$ cat src/rtl/spi_shift_engine_if.sv
// Bundle between the SPI register block, the shift engine and the SPI pins.
// master = shift engine side, slave = register block / pin environment side.
interface spi_shift_engine_if #(
  parameter int unsigned DATA_BITS = 32
);
  logic                 start;
  logic [DATA_BITS-1:0] tx_data;
  logic                 busy;
  logic                 done;
  logic [DATA_BITS-1:0] rx_data;
  logic                 sclk;
  logic                 mosi;
  logic                 miso;
  logic                 ss_n;

  modport master (
    input  start, tx_data, miso,
    output busy, done, rx_data, sclk, mosi, ss_n
  );

  modport slave (
    output start, tx_data, miso,
    input  busy, done, rx_data, sclk, mosi, ss_n
  );
endinterface

$ cat src/rtl/spi_shift_engine.sv
// Mode-0, MSB-first full-duplex SPI shift engine with start/done handshake.
// Optional SPI_SHIFT_LOOPBACK_EN: receive path samples mosi instead of miso.
module spi_shift_engine #(
  parameter int unsigned DATA_BITS = 32,
  parameter int unsigned CLK_DIV   = 4
) (
  input  logic               clk,
  input  logic               reset,
  spi_shift_engine_if.master bus
);

  localparam int unsigned DIV_W = (CLK_DIV > 1) ? $clog2(CLK_DIV) : 1;
  localparam int unsigned CNT_W = $clog2(DATA_BITS);
  localparam int unsigned TX_W  = DATA_BITS - 1;

  typedef enum logic [1:0] {IDLE, SETUP, SHIFT, HOLD} state_e;

  state_e               state_q, state_d;
  logic [DIV_W-1:0]     div_q, div_d;
  logic [CNT_W-1:0]     cnt_q, cnt_d;
  logic [TX_W-1:0]      tx_q, tx_d;
  logic [DATA_BITS-1:0] sh_q, sh_d;
  logic [DATA_BITS-1:0] rx_data_q, rx_data_d;
  logic                 sclk_q, sclk_d;
  logic                 mosi_q, mosi_d;
  logic                 ss_n_q, ss_n_d;
  logic                 busy_q, busy_d;
  logic                 done_q, done_d;
  logic                 rx_bit;
  logic                 div_last;

`ifdef SPI_SHIFT_LOOPBACK_EN
  logic unused_miso;
  assign unused_miso = bus.miso;
  assign rx_bit      = mosi_q;
`else
  assign rx_bit      = bus.miso;
`endif

  assign div_last = (div_q == DIV_W'(CLK_DIV - 1));

  // Next-state and registered-output logic
  always_comb begin
    state_d   = state_q;
    div_d     = div_q;
    cnt_d     = cnt_q;
    tx_d      = tx_q;
    sh_d      = sh_q;
    rx_data_d = rx_data_q;
    sclk_d    = sclk_q;
    mosi_d    = mosi_q;
    ss_n_d    = ss_n_q;
    busy_d    = busy_q;
    done_d    = 1'b0;

    case (state_q)
      IDLE: begin
        if (bus.start) begin
          state_d = SETUP;
          tx_d    = bus.tx_data[DATA_BITS-2:0];
          mosi_d  = bus.tx_data[DATA_BITS-1];
          ss_n_d  = 1'b0;
          busy_d  = 1'b1;
          div_d   = '0;
          cnt_d   = '0;
          sh_d    = '0;
        end
      end
      SETUP: begin
        if (div_last) begin
          // First rising sclk edge; miso captured in the same cycle
          div_d   = '0;
          state_d = SHIFT;
          sclk_d  = 1'b1;
          sh_d    = {sh_q[DATA_BITS-2:0], rx_bit};
        end else begin
          div_d = div_q + DIV_W'(1);
        end
      end
      SHIFT: begin
        if (div_last) begin
          div_d  = '0;
          sclk_d = ~sclk_q;
          if (!sclk_q) begin
            sh_d = {sh_q[DATA_BITS-2:0], rx_bit};
          end else if (cnt_q == CNT_W'(DATA_BITS - 1)) begin
            // Last falling edge: mosi holds through HOLD
            state_d = HOLD;
          end else begin
            cnt_d  = cnt_q + CNT_W'(1);
            mosi_d = tx_q[TX_W-1];
            tx_d   = tx_q << 1;
          end
        end else begin
          div_d = div_q + DIV_W'(1);
        end
      end
      HOLD: begin
        if (div_last) begin
          div_d     = '0;
          state_d   = IDLE;
          ss_n_d    = 1'b1;
          busy_d    = 1'b0;
          done_d    = 1'b1;
          mosi_d    = 1'b0;
          rx_data_d = sh_q;
        end else begin
          div_d = div_q + DIV_W'(1);
        end
      end
      default: state_d = IDLE;
    endcase
  end

  always_ff @(posedge clk or posedge reset) begin
    if (reset) begin
      state_q   <= IDLE;
      div_q     <= '0;
      cnt_q     <= '0;
      tx_q      <= '0;
      sh_q      <= '0;
      rx_data_q <= '0;
      sclk_q    <= 1'b0;
      mosi_q    <= 1'b0;
      ss_n_q    <= 1'b1;
      busy_q    <= 1'b0;
      done_q    <= 1'b0;
    end else begin
      state_q   <= state_d;
      div_q     <= div_d;
      cnt_q     <= cnt_d;
      tx_q      <= tx_d;
      sh_q      <= sh_d;
      rx_data_q <= rx_data_d;
      sclk_q    <= sclk_d;
      mosi_q    <= mosi_d;
      ss_n_q    <= ss_n_d;
      busy_q    <= busy_d;
      done_q    <= done_d;
    end
  end

  assign bus.busy    = busy_q;
  assign bus.done    = done_q;
  assign bus.rx_data = rx_data_q;
  assign bus.sclk    = sclk_q;
  assign bus.mosi    = mosi_q;
  assign bus.ss_n    = ss_n_q;

endmodule

$ cat src/flat_wrapper.sv
// flat-port wrapper written by rule: the top's interface ports become plain ports
module spi_shift_engine_flat 
#(
  parameter int unsigned DATA_BITS = 32,
  parameter int unsigned CLK_DIV   = 4
)
  (clk, reset, bus_start, bus_tx_data, bus_miso, bus_busy, bus_done, bus_rx_data, bus_sclk, bus_mosi, bus_ss_n);
  spi_shift_engine_if #(.DATA_BITS(DATA_BITS)) bus_i ();
  input  logic clk;
  input  logic reset;
  input wire logic [$bits(bus_i.start)-1:0] bus_start;
  input wire logic [$bits(bus_i.tx_data)-1:0] bus_tx_data;
  input wire logic [$bits(bus_i.miso)-1:0] bus_miso;
  output wire logic [$bits(bus_i.busy)-1:0] bus_busy;
  output wire logic [$bits(bus_i.done)-1:0] bus_done;
  output wire logic [$bits(bus_i.rx_data)-1:0] bus_rx_data;
  output wire logic [$bits(bus_i.sclk)-1:0] bus_sclk;
  output wire logic [$bits(bus_i.mosi)-1:0] bus_mosi;
  output wire logic [$bits(bus_i.ss_n)-1:0] bus_ss_n;
  assign bus_i.start = bus_start;
  assign bus_i.tx_data = bus_tx_data;
  assign bus_i.miso = bus_miso;
  assign bus_busy = bus_i.busy;
  assign bus_done = bus_i.done;
  assign bus_rx_data = bus_i.rx_data;
  assign bus_sclk = bus_i.sclk;
  assign bus_mosi = bus_i.mosi;
  assign bus_ss_n = bus_i.ss_n;
  spi_shift_engine #(.DATA_BITS(DATA_BITS), .CLK_DIV(CLK_DIV)) u_core (.clk(clk), .reset(reset), .bus(bus_i));
endmodule
$ cat config.mk
export PLATFORM = ihp-sg13g2
export DESIGN_NAME = spi_shift_engine_flat
export DESIGN_NICKNAME = d
export VERILOG_FILES = /design/src/rtl/spi_shift_engine_if.sv /design/src/rtl/spi_shift_engine.sv /design/src/flat_wrapper.sv
export SDC_FILE = /design/constraint.sdc
export NUM_CORES = 1
export LEC_CHECK = 0
export BUFFER_PORTS_ARGS = -buffer_cell sg13g2_buf_2
export CAP_MARGIN = 10
export CORE_MARGIN = 20
export CORE_UTILIZATION = 60
export DETAILED_ROUTE_END_ITERATION = 10
export GPL_TIMING_DRIVEN = 0
export PLACE_DENSITY_LB_ADDON = 0.08
export SLEW_MARGIN = 30
export SYNTH_ARGS = -nofsm -noshare
export SYNTH_HDL_FRONTEND = slang
export SYNTH_SLANG_ARGS = --single-unit
$ cat constraint.sdc
create_clock -name clk -period 7.4 [get_ports clk]
set_input_delay 0.74 -clock clk [delete_from_list [all_inputs] [get_ports clk]]
set_output_delay 0.74 -clock clk [all_outputs]
set_load 0.01 [all_outputs]
; Word level (Yosys, flattened, before mapping)
; Index checks and enable logic that the tools add are counted.
[word_totals]
reg_bits = 109
word_cells = 81
[op_classes]
n_addsub = 2
n_eq_ne = 13
muxes = 40
bitwise = 1
n_reduce_logical = 14
[op_table]
columns = operator, count
row1 = $mux 32, 4
row2 = $mux 31, 4
row3 = $pmux 32 s3, 1
row4 = $pmux 31 s2, 1
row5 = $mux 5, 4
row6 = $mux 2, 8
row7 = $reduce_and 6->1, 2
row8 = $mux 1, 11
row9 = $ne 2x1->1 const B, 5
row10 = $pmux 5 s2, 1
row11 = $reduce_and 5->1, 2
row12 = $pmux 2 s4, 1
row13 = $eq 2x2->1 const B, 3
row14 = $ne 2x2->1 const B, 3
row15 = $pmux 1 s2, 3
row16 = $reduce_and 3->1, 2
row17 = $reduce_bool 2->1, 3
row18 = $reduce_bool 3->1, 2
row19 = $add 5x1->5 const B, 1
row20 = $eq 5x5->1 const B, 1
row21 = $pmux 2 s2, 1
row22 = $pmux 1 s3, 1
row23 = $reduce_or 3->1, 1
row24 = $add 2x1->2 const B, 1
row25 = other kinds (4), 4

; Depth between registers and ports, before layout
; Gate-level depths: netlist of the first run.
[logic_depth]
ltp_word = 5
ltp_mapped = 7
mapped_depth_nobuf = 4

; Worst setup path before layout of the first run
; OpenSTA, ideal clock, no wires.
[synth_timing]
path_kind = input to register
from = input port bus_start
to = register u_core.tx_q[10]
setup_ns = 0.118
arrival_ns = 1.368
required_ns = 7.282
slack_ns = 5.914
stages = 6
path_buffers = 2
path_cell_list = nand2b_1 a21oi_2 nand2b_2 buf_8 buf_16 mux2_1
[synth_via]
elab_chain_len = 2
[synth_lines]
columns = item, line_no
row1 = "start, declared", flat_wrapper.sv:11  ; input wire logic [$bits(bus_i.start)-1:0] bus_start;
row2 = $ne 2x2->1 (no source line), --
row3 = $reduce_and 5->1 (no source line), --
row4 = "end signal, assigned", spi_shift_engine.sv:132  ; tx_q <= tx_d;
row5 = "end, declared", spi_shift_engine.sv:21  ; logic [TX_W-1:0] tx_q, tx_d;
; No other way between the ends.
; A chain may end at the register's enable or synchronous reset.

; Final worst setup path of the first run
[layout_timing]
from = register u_core.state_q[1]
to = register u_core.rx_data_q[1], in the netlist u_core.bus.rx_data[1]
[layout_via]
elab_chain_len = 2
[layout_lines]
columns = item, line_no
row1 = "start, declared", spi_shift_engine.sv:18  ; state_e state_q, state_d;
row2 = "start signal, assigned", spi_shift_engine.sv:129  ; state_q <= state_d;
row3 = $eq 2x2->1, spi_shift_engine.sv:56  ; case (state_q)
row4 = $reduce_and 2->1 (no source line), --
row5 = "end signal, assigned", spi_shift_engine.sv:134  ; rx_data_q <= rx_data_d;
row6 = "end, declared", spi_shift_engine.sv:23  ; logic [DATA_BITS-1:0] rx_data_q, rx_data_d;
; No other way between the ends.

==> out/qor.yml, run 1 <==
status:
  run_status: "finished with violations"
  violated_checks: "max-fanout violations"
drt:
  routedWlPerCell_um: 26.5
  drt_wl_total_um: 15000
  detail-route-antenna-nets: 0
  drt-pass1-iter-count: 4
  routed-via-count: 3471
  routed_via_density: 6.15
  drc: 0
  detailed_route_iter0_violations: 144
floorplan:
  initial_utilization_pct: 62.4
  design.die.area_sq_mm: 0.0261
  placeableCoreArea_sq_mm: 0.0142
  dieHeight_um: 161
  placementRows: 31
  die_width_um: 161
  well_tap_count: 0
  io_pins: 73
clock_network:
  postCtsSetupRepairBufs: 0
  ctsResizeCount: 0
  clk_latency_ns: 0.33
  largest_buffer_count_on_any_clock_path: 2
  cts-root-buf: "buf_4"
  tritoncts: "built"
  cts-buffers-inserted: 17
  sink_count_of_the_clock_tree: 109
  cts_hold_buf: 0
  clkTransAtPathRegs_ns: 0.04
  cts_max_level: 4
logic_synthesis:
  postSynthNetCount: 466
  netlist.area_leader.share_pct: 60.4
  synth_area_sq_mm: 0.00885
  ys_types: 26
  synthesis_warnings: 1
  synth_top_area_cell: "dfrbpq_1"
  syn_inst: 430
  synth_top_cells_by_area: "dfrbpq_1 60%, mux2_1 13%, a21o_1 5.0%"
  synth_sequential_area_ratio_pct: 60.4
  synth_area_per_cell_sq_um: 20.6
  postSynthRegisterBits: 109
setup_path:
  worstSetupEndpointType: "register"
  worst_r2r_startpoint: "u_core.state_q[1]"
  worst_ep_required_time_ns: 7.60
  reg2reg_slack_ns: 5.74
  worst_setup_path_startpoint: "u_core.state_q[1]"
  worst-endpoint-arrival_ns: 1.85
  crit_path_start_kind: "register"
  worstSetupPathType: "reg -> reg"
  crit_fanout: 8
sta:
  report.final.slew_viol_count: 0
  setup_repair_after_global_routing_missed_its_margin: "false"
  timing.setup.tns_ns: 0
  finalCritPeriodShare_pct: 22.4
  fanout_violations: 1
  maxClockFrequency_mhz: 603
  worst_slack_ns: 5.74
  worst_clock_skew_ns: 0.00342
  timing.slew.headroom_pct: 88.4
  worst-slew-pin-transition_ns: 0.291
  worst_hold_slack_ns: 0.283
  final.min_clock_period_ns: 1.66
  setup_violations: 0
  timing_hold_violations_final: 0
place:
  detailed_place_hpwl_um: 11600
  post-place-cells: 544
  io_buffers: 72
  placed_inst_area_sq_mm: 0.00981
  dp_worst_setup_slack_ns: 5.45
  globalplace.congestion: 0.492
global_routing:
  first_global_vias: 3794
  globalRoute.totalOverflow: 0
  grt_antenna_before_repair: 0
  grt_max_degree: 17
  grt_first_pass_wirelength_um: 24200
  grtUsageTotal_pct: 7.96
pwr:
  leakage_nw: 316
  irDropWorstVdd_v: 0.00128
  power.density_cell_area_mw_per_mm2: 112
  total_power_mw: 1.14
layout:
  layout.cells.most_common: "dfrbpq_1"
  area_delta_synth_final_pct: 15.4
  layout_common_cells: "109 x dfrbpq_1, 80 x buf_2, 61 x mux2_1, 57 x buf_1, 45 x inv_1"
  antennaDiodeCount: 0
  final_core_util_pct: 72.1
  num-nets-final: 599
  drive_above_1_share_pct: 18.3
  post-route-cell-area_sq_mm: 0.0102
  count_of_placed_standard_cells_in_the_final_layout_fillers_left_out: 564
hold_path:
  hold_path_class: "reg -> reg"
  hold_path.startpoint: "u_core.bus.rx_data[13]"
job:
  max_cap_violations: 0
flip-flops by register name, summed over array words and instances (netlist names):
signal and flops:
u_core.bus.rx_data 32, u_core.sh_q 32, u_core.tx_q 31, u_core.cnt_q 5, u_core.div_q 2, u_core.state_q 2, u_core.bus.busy 1, u_core.bus.done 1
u_core.bus.mosi 1, u_core.bus.sclk 1, u_core.bus.ss_n 1
kinds of logic after synthesis:
group / share of synthesized area [%]
compound gates: 11.0
xor+xnor: 0.328
buf+inv: 6.44
flops: 60.4
mux: 12.5
simple gates: 9.39
cell type report:
class                           instances  area (sq um)
Timing Repair Buffer                  114           958
Buffer                                 27           341
Clock inverter                          3          16.3
Multi-Input combinational cell        252          2940
Sequential cell                       109          5340
Inverter                               42           229
Fill cell                             618          3960
Clock buffer                           17           392
metal layers:
layer	global-route usage, %	vias up	routed length, um
Metal1	-	1820	-
Metal2	20.9	1588	8340
Metal3	12.0	63	6290
Metal4	0.0349	0	333
Metal5	0	-	0
cell usage after synthesis:
| library cell | n |
|---|---|
| nand2b_1 | 2 |
| dfrbpq_1 | 109 |
| a21oi_2 | 1 |
| nand4_1 | 2 |
| nand3b_1 | 2 |
| o21ai_1 | 41 |
| buf_2 | 8 |
| nand2b_2 | 1 |
| and2_1 | 4 |
| and3_1 | 1 |
| a22oi_1 | 2 |
| nor3_1 | 35 |
| or3_1 | 1 |
| inv_1 | 42 |
| buf_1 | 15 |
| xnor2_1 | 2 |
| mux2_1 | 61 |
| nand2_1 | 38 |
| a21o_1 | 35 |
| nor2b_1 | 2 |
| buf_16 | 3 |
| nand3_1 | 5 |
| buf_8 | 1 |
| nor2_1 | 2 |
| or2_1 | 2 |
| a21oi_1 | 13 |
where the power goes:
group / switching, mW / internal (mW)
Sequential: 0.00112 / 0.796
Clock: 0.134 / 0.164
Combinational: 0.0206 / 0.0239
final timing paths:
path	end	depth (start not counted)
worst max register to register	u_core.bus.rx_data[1]	9
min in group asynchronous	u_core.sh_q[18]	3
worst min-delay path	u_core.bus.rx_data[13]	2
worst max-delay path	u_core.bus.rx_data[1]	9
worst min register to register	u_core.bus.rx_data[13]	2
max in group asynchronous	u_core.cnt_q[1]	6
worst max-delay path: stages (launching register included):
cell and delay [ns]:
dfrbpq_1 0.21, buf_2 0.11, buf_1 0.16, nand3_1 0.25, or2_1 0.16, buf_2 0.08
buf_1 0.15, buf_2 0.13, buf_1 0.16, o21ai_1 0.13
Power figures use the tool's default switching activity.
==> run 2, diff against run 1 <==
--- a/config.mk
+++ b/config.mk
@@ -8,7 +8,7 @@
 export BUFFER_PORTS_ARGS = -buffer_cell sg13g2_buf_2
 export CAP_MARGIN = 10
 export CORE_MARGIN = 20
-export CORE_UTILIZATION = 60
+export CORE_UTILIZATION = 51
 export DETAILED_ROUTE_END_ITERATION = 10
 export GPL_TIMING_DRIVEN = 0
 export PLACE_DENSITY_LB_ADDON = 0.08
==> constraint.sdc (replaced) <==
create_clock -name clk -period 1.5 [get_ports clk]
set_input_delay 0.15 -clock clk [delete_from_list [all_inputs] [get_ports clk]]
set_output_delay 0.15 -clock clk [all_outputs]
set_load 0.01 [all_outputs]
==> run 2 against run 1 <==
Against the previous run:
- the flow still finishes with violations (max-fanout violations)
- global-route usage decreased by 0.91 points
- maximum frequency grew 17%
- count of clock-buffer cells in the layout is the same
- clock power increased to 5.0 times the previous value
- non-clock buffer count up 5
- first-iteration DRC count is 9.7% higher
- combinational power grew to 5.0 times the previous value
- die area grew 13%
- final area rose by 0.89%
- power increased to 4.9 times the previous value
- highest routed layer unchanged
- register-to-register slack got worse by 5.7 ns
- final cell count is 0.89% higher
==> out/qor.yml, run 2 (synthesized netlist as in run 1, its figures left out) <==
sta:
  final.min_clock_period_ns: 1.42
  fanout_violations: 1
  worst_clock_skew_ns: 0.00430
  worst-slew-pin-transition_ns: 0.291
  timing_hold_violations_final: 0
  finalCritPeriodShare_pct: 94.4
  maxClockFrequency_mhz: 707
  timing.slew.headroom_pct: 88.4
  report.final.slew_viol_count: 0
  setup_violations: 0
  setup_repair_after_global_routing_missed_its_margin: "true"
pwr:
  total_power_mw: 5.64
  power.share.switching_pct: 13.8
  clock_power_share_pct: 26.3
  power.density_cell_area_mw_per_mm2: 547
  irDropWorstVdd_v: 0.0195
  pwr-share-seq_pct: 69.8
  p_comb_share_pct: 3.9
  leakage_nw: 470
  power_switching_uw: 776
  internal_power_mw: 4.86
clock_network:
  clkTransAtPathRegs_ns: 0.04
  cts-root-buf: "buf_4"
  cts-buffers-inserted: 17
  clk_latency_ns: 0.34
  cts_max_level: 4
  tritoncts: "built"
  sink_count_of_the_clock_tree: 109
  largest_buffer_count_on_any_clock_path: 2
layout:
  num-nets-final: 604
  antennaDiodeCount: 0
  post-route-cell-area_sq_mm: 0.0103
  area_delta_synth_final_pct: 16.5
  drive_above_1_share_pct: 20.9
  layout_common_cells: "109 x dfrbpq_1, 90 x buf_2, 61 x mux2_1, 48 x buf_1, 44 x inv_1"
  layout.cells.most_common: "dfrbpq_1"
place:
  io_buffers: 72
  detailed_place_hpwl_um: 11400
  globalplace.congestion: 0.483
  placed_inst_area_sq_mm: 0.00981
drt:
  routedWlPerCell_um: 26.3
  routed-via-count: 3420
  detailed_route_iter0_violations: 158
  drc: 0
  routed_via_density: 6.01
  drt-pass1-iter-count: 4
  drt_wl_total_um: 15000
  detail-route-antenna-nets: 0
setup_path:
  worstSetupEndpointType: "register"
  worst-endpoint-arrival_ns: 1.62
  crit_fanout: 8
  crit_path_start_kind: "register"
  reg2reg_slack_ns: 0.08
  worstSetupPathType: "reg -> reg"
  worst_ep_required_time_ns: 1.70
job:
  max_cap_violations: 0
global_routing:
  grt_antenna_before_repair: 0
  first_global_vias: 3758
  grt_max_degree: 17
  grtUsageTotal_pct: 7.04
  globalRoute.totalOverflow: 0
  grt_first_pass_wirelength_um: 23800
status:
  run_status: "finished with violations"
  violated_checks: "max-fanout violations"
floorplan:
  initial_utilization_pct: 52.3
  well_tap_count: 0
  design.die.area_sq_mm: 0.0295
  placeableCoreArea_sq_mm: 0.0169
  dieHeight_um: 172
  die_width_um: 172
  io_pins: 73
  placementRows: 34
hold_path:
  hold_path_class: "in -> reg"
[run 2: area by class of cell]
class,count,area (sq um)
Timing Repair Buffer,119,1040
Buffer,27,345
Fill cell,888,6600
Multi-Input combinational cell,252,2940
Inverter,42,230
Clock inverter,3,16.3
Sequential cell,109,5340
Clock buffer,17,392
[run 2: repair_timing]
item,CTS,global route
endpoints found under the setup margin,66,63
setup buffers,3,1
gates resized for setup,3,16
hold buffers,0,0
pin swaps,2,0
gates cloned,0,0
[run 2: path summary, 6_finish.rpt]
| kind | from | to | depth (start not counted) |
|---|---|---|---|
| setup / recovery | u_core.state_q[1] | u_core.bus.rx_data[9] | 10 |
| hold / removal | bus_tx_data[0] | u_core.tx_q[0] | 3 |
| setup reg to reg | u_core.state_q[1] | u_core.bus.rx_data[9] | 10 |
| hold reg to reg | u_core.bus.rx_data[15] | u_core.bus.rx_data[15] | 2 |
| max in group asynchronous | reset | u_core.bus.rx_data[6] | 5 |
| min in group asynchronous | reset | u_core.bus.rx_data[25] | 3 |
[run 2: worst max-delay path: stages, from the launching register on]
cell      delay (ns)
dfrbpq_1        0.21
buf_2           0.11
buf_4           0.12
nand3_1         0.12
buf_1           0.10
or2_1           0.10
buf_2           0.08
buf_2           0.12
buf_2           0.11
buf_2           0.12
o21ai_1         0.10
[run 2: power by group through the flow]
stage	Clock (mW)	Sequential, mW	Combinational (mW)
CTS	1.51	3.93	0.223
global placement	0	3.98	0.202
global route	1.62	3.93	0.244
detailed placement	0	3.97	0.221
floorplan	0	3.98	0.139
finish	1.48	3.93	0.223
[run 2: through the flow]
step | worst slack, ns | std cells | hold WS (ns) | utilization [%] | TNS (ns)
2_1_floorplan | 0.188 | 430 | 0.278 | - | 0
3_3_place_gp | -0.261 | 502 | 0.272 | 56.2 | -25.08
3_5_place_dp | -0.115 | 545 | 0.275 | 58.1 | -4.08
4_1_cts | 0.00701 | 568 | 0.0213 | 60.6 | 0
5_1_grt | 0.00368 | 569 | 0.0246 | 61.0 | 0
6_report | 0.0847 | 569 | 0.0360 | 61.0 | 0
[run 2: layer usage]
layer	wire length (um)	up-vias	GRT usage, %
Metal1	-	1829	-
Metal2	8180	1561	17.5
Metal3	6660	30	11.3
Metal4	137	0	0
Metal5	0	-	0
==> run 3, diff against run 2 <==
--- a/config.mk
+++ b/config.mk
@@ -5,10 +5,11 @@
 export SDC_FILE = /design/constraint.sdc
 export NUM_CORES = 1
 export LEC_CHECK = 0
+export ABC_AREA = 1
 export BUFFER_PORTS_ARGS = -buffer_cell sg13g2_buf_2
 export CAP_MARGIN = 10
 export CORE_MARGIN = 20
-export CORE_UTILIZATION = 51
+export CORE_UTILIZATION = 52
 export DETAILED_ROUTE_END_ITERATION = 10
 export GPL_TIMING_DRIVEN = 0
 export PLACE_DENSITY_LB_ADDON = 0.08
==> run 3 against run 2 <==
Against the previous run:
- the run still ends with max-fanout violations unresolved
- final area up 6.0%
- via count up 9.5%
- global-route usage up 0.087 points
- count of clock-buffer cells in the layout unchanged
- final cell count up 15%
- maximum frequency up 0.31%
- power up 100%
==> out/qor.yml, run 3 <==
status:
  run_status: "finished with violations"
  violated_checks: "max-fanout violations"
floorplan:
  well_tap_count: 0
  placeableCoreArea_sq_mm: 0.0173
  io_pins: 73
  initial_utilization_pct: 54.5
  design.die.area_sq_mm: 0.0305
  dieHeight_um: 175
  placementRows: 34
  die_width_um: 175
drt:
  routedWlPerCell_um: 24.1
  routed-via-count: 3745
  detail-route-antenna-nets: 0
  detailed_route_iter0_violations: 110
  drt_wl_total_um: 15800
  routed_via_density: 5.74
  drt-pass1-iter-count: 4
  drc: 0
setup_path:
  worst-endpoint-arrival_ns: 1.63
  cp_num_buf_inv: 3
  critical-path-max-stage-delay_ns: 0.23
  crit_top_cell: "nand2_2"
  crit_fanout: 8
  worst_path_cell_with_the_longest_stage_delay: "dfrbpq_1"
  worstSetupEndpointType: "register"
  timing.critical_path.max_delay_family: "simple AND/OR/NAND/NOR gates"
  chain_of_cells_forming_the_critical_path: "nand2_2, o21ai_1, nand2_1, nor2b_2, buf_8, buf_16, buf_1, nand2_2, nand2_2"
  worst_ep_required_time_ns: 1.72
  crit_path_start_kind: "register"
  worstSetupPathType: "reg -> reg"
job:
  max_cap_violations: 0
sta:
  worst-slew-pin-transition_ns: 0.256
  setup_violations: 0
  timing_hold_violations_final: 0
  timing.slew.headroom_pct: 89.8
  fanout_violations: 1
  worst_clock_skew_ns: 0.00599
  timing.setup.tns_ns: 0
  final.min_clock_period_ns: 1.41
  report.final.slew_viol_count: 0
  maxClockFrequency_mhz: 709
  finalCritPeriodShare_pct: 94.1
layout:
  num-nets-final: 688
  filler_cell_count: 892
  antennaDiodeCount: 0
  drive_above_1_share_pct: 33.7
  layout.cells.most_common: "dfrbpq_1"
  footprint_of_the_flip_flops_and_latches_sq_mm: 0.00534
  count_of_placed_standard_cells_in_the_final_layout_fillers_left_out: 653
  area_delta_synth_final_pct: 16.0
  area_occupied_by_multi_input_gates_sq_mm: 0.00327
  layout_common_cells: "108 x dfrbpq_1, 92 x nand2_2, 80 x buf_2, 52 x nor2_1, 49 x inv_1"
pwr:
  leakage_nw: 467
  power.density_cell_area_mw_per_mm2: 1040
  irDropWorstVdd_v: 0.0131
global_routing:
  globalRoutemetal4Util_pct: 0
  layer_with_the_highest_usage: "Metal2"
  grt_antenna_before_repair: 0
  groute.layer.metal2.usage_pct: 17.1
  first_global_vias: 4094
  grt_max_degree: 17
  globalRoute.totalOverflow: 0
  use_metal3_pct: 12.0
  grtUsageTotal_pct: 7.13
  grt_first_pass_wirelength_um: 25400
logic_synthesis:
  synthesis_warnings: 1
  synth_area_sq_mm: 0.00942
  synth_top_area_cell: "dfrbpq_1"
  synth.most_common_cell: "dfrbpq_1"
  synth_area_per_cell_sq_um: 18.4
  netlist.area_leader.share_pct: 56.7
  synth_sequential_area_ratio_pct: 56.7
  postSynthRegisterBits: 109
  postSynthNetCount: 548
  syn_inst: 512
  ys_types: 21
  post_synth_most_frequent_cells: "109 x dfrbpq_1, 91 x nand2_2, 54 x nor2_1, 47 x inv_1, 39 x nand3_1"
  synth_flop_cell: "dfrbpq_1"
  synth_top_cells_by_area: "dfrbpq_1 57%, nand2_2 11%, mux2_1 5.8%"
clock_network:
  tritoncts: "built"
  clk_latency_ns: 0.34
  cts-buffers-inserted: 17
  sink_count_of_the_clock_tree: 109
  largest_buffer_count_on_any_clock_path: 2
  clkTransAtPathRegs_ns: 0.04
  cts-root-buf: "buf_4"
  cts_max_level: 4
place:
  detailed_place_hpwl_um: 12200
  io_buffers: 72
  globalplace.congestion: 0.506
  post-place-cells: 630
hold_path:
  hold_path_class: "in -> reg"
==> run 3: cell types whose count changed after synthesis, sizes merged, moves of 3 or more <==
cell and delta:
mux2 -31, nand3 +34, nand2b -3, a21oi +23
a21o -33, nor2 +52, nor3 -30, o21ai -6
inv +7, nand2 +83, and2 -4
==> run 3: worst paths after layout <==
kind	slack, ns	cells past startpoint	from	endpoint
max	0.09	9	u_core.div_q[0]	u_core.tx_q[27]
min	0.07	4	bus_start	u_core.div_q[0]
min reg2reg	0.29	2	u_core.bus.mosi	u_core.bus.mosi
min in group asynchronous	0.16	3	reset	u_core.cnt_q[4]
max reg2reg	0.09	9	u_core.div_q[0]	u_core.tx_q[27]
max in group asynchronous	0.65	5	reset	u_core.bus.done
==> run 3: report_power, final <==
group	switching, mW	internal (mW)
clock network	0.678	0.811
registers	0.382	5.38
logic	2.09	2.03
==> run 3: worst reg2reg max path, delay by kind of cell, from the launching register on <==
family                 cells  stage delay, ns
and+or+nand+nor            5            0.43
buffers and inverters      3            0.41
AOI/OAI and AO/OA          1            0.23
DFF                        1            0.23
==> run 3: kinds of logic (layout without fill, tap and decap cells) <==
group / after synthesis / in the layout / synth area share, %
multiplexers: 30 / 30 / 5.78
flip-flops: 109 / 109 / 56.7
AND/OR/NAND/NOR: 221 / 221 / 21.6
buffers and inverters: 78 / 219 / 8.67
AO/OA/AOI/OAI: 74 / 74 / 7.21
==> run 3: cell type report <==
class | instances | share of cell area [%]
clock buffer | 17 | 3.59
sequential | 109 | 48.9
inverter | 49 | 2.53
multi-input combinational | 325 | 30.0
clock inverter | 3 | 0.150
buffer | 29 | 4.97
timing repair buffer | 121 | 9.90
==> run 3: routing by layer <==
metal	up-vias	wire (um)	part of all wire, %
Metal4	0	105	0.67
Metal3	20	7260	46
Metal2	1699	8400	53
Metal5	-	0	0
Metal1	2026	-	-
==> run 3: repair_timing <==
action,in CTS,in global routing
setup buffers,0,1
hold buffers,2,0
pin swaps,0,2
gates resized for setup,16,6
gates cloned,0,0
endpoints found under the hold margin,2,0
endpoints found under the setup margin,57,49
==> run 3: through the flow <==
| step | total power, mW | hold slack, ns | util, % | area (sq um) | setup WS (ns) |
|---|---|---|---|---|---|
| after floorplan | 8.63 | 0.253 | - | 9420 | 0.188 |
| after global placement | 9.57 | 0.276 | 58.3 | 10100 | -0.284 |
| after detailed placement | 9.87 | 0.279 | 60.2 | 10400 | -0.253 |
| after CTS | 11.4 | 0.0551 | 63.0 | 10900 | 0.0181 |
| after global routing | 12.0 | 0.0556 | 63.2 | 10900 | -0.00551 |
| final | 11.4 | 0.0656 | 63.2 | 10900 | 0.0891 |
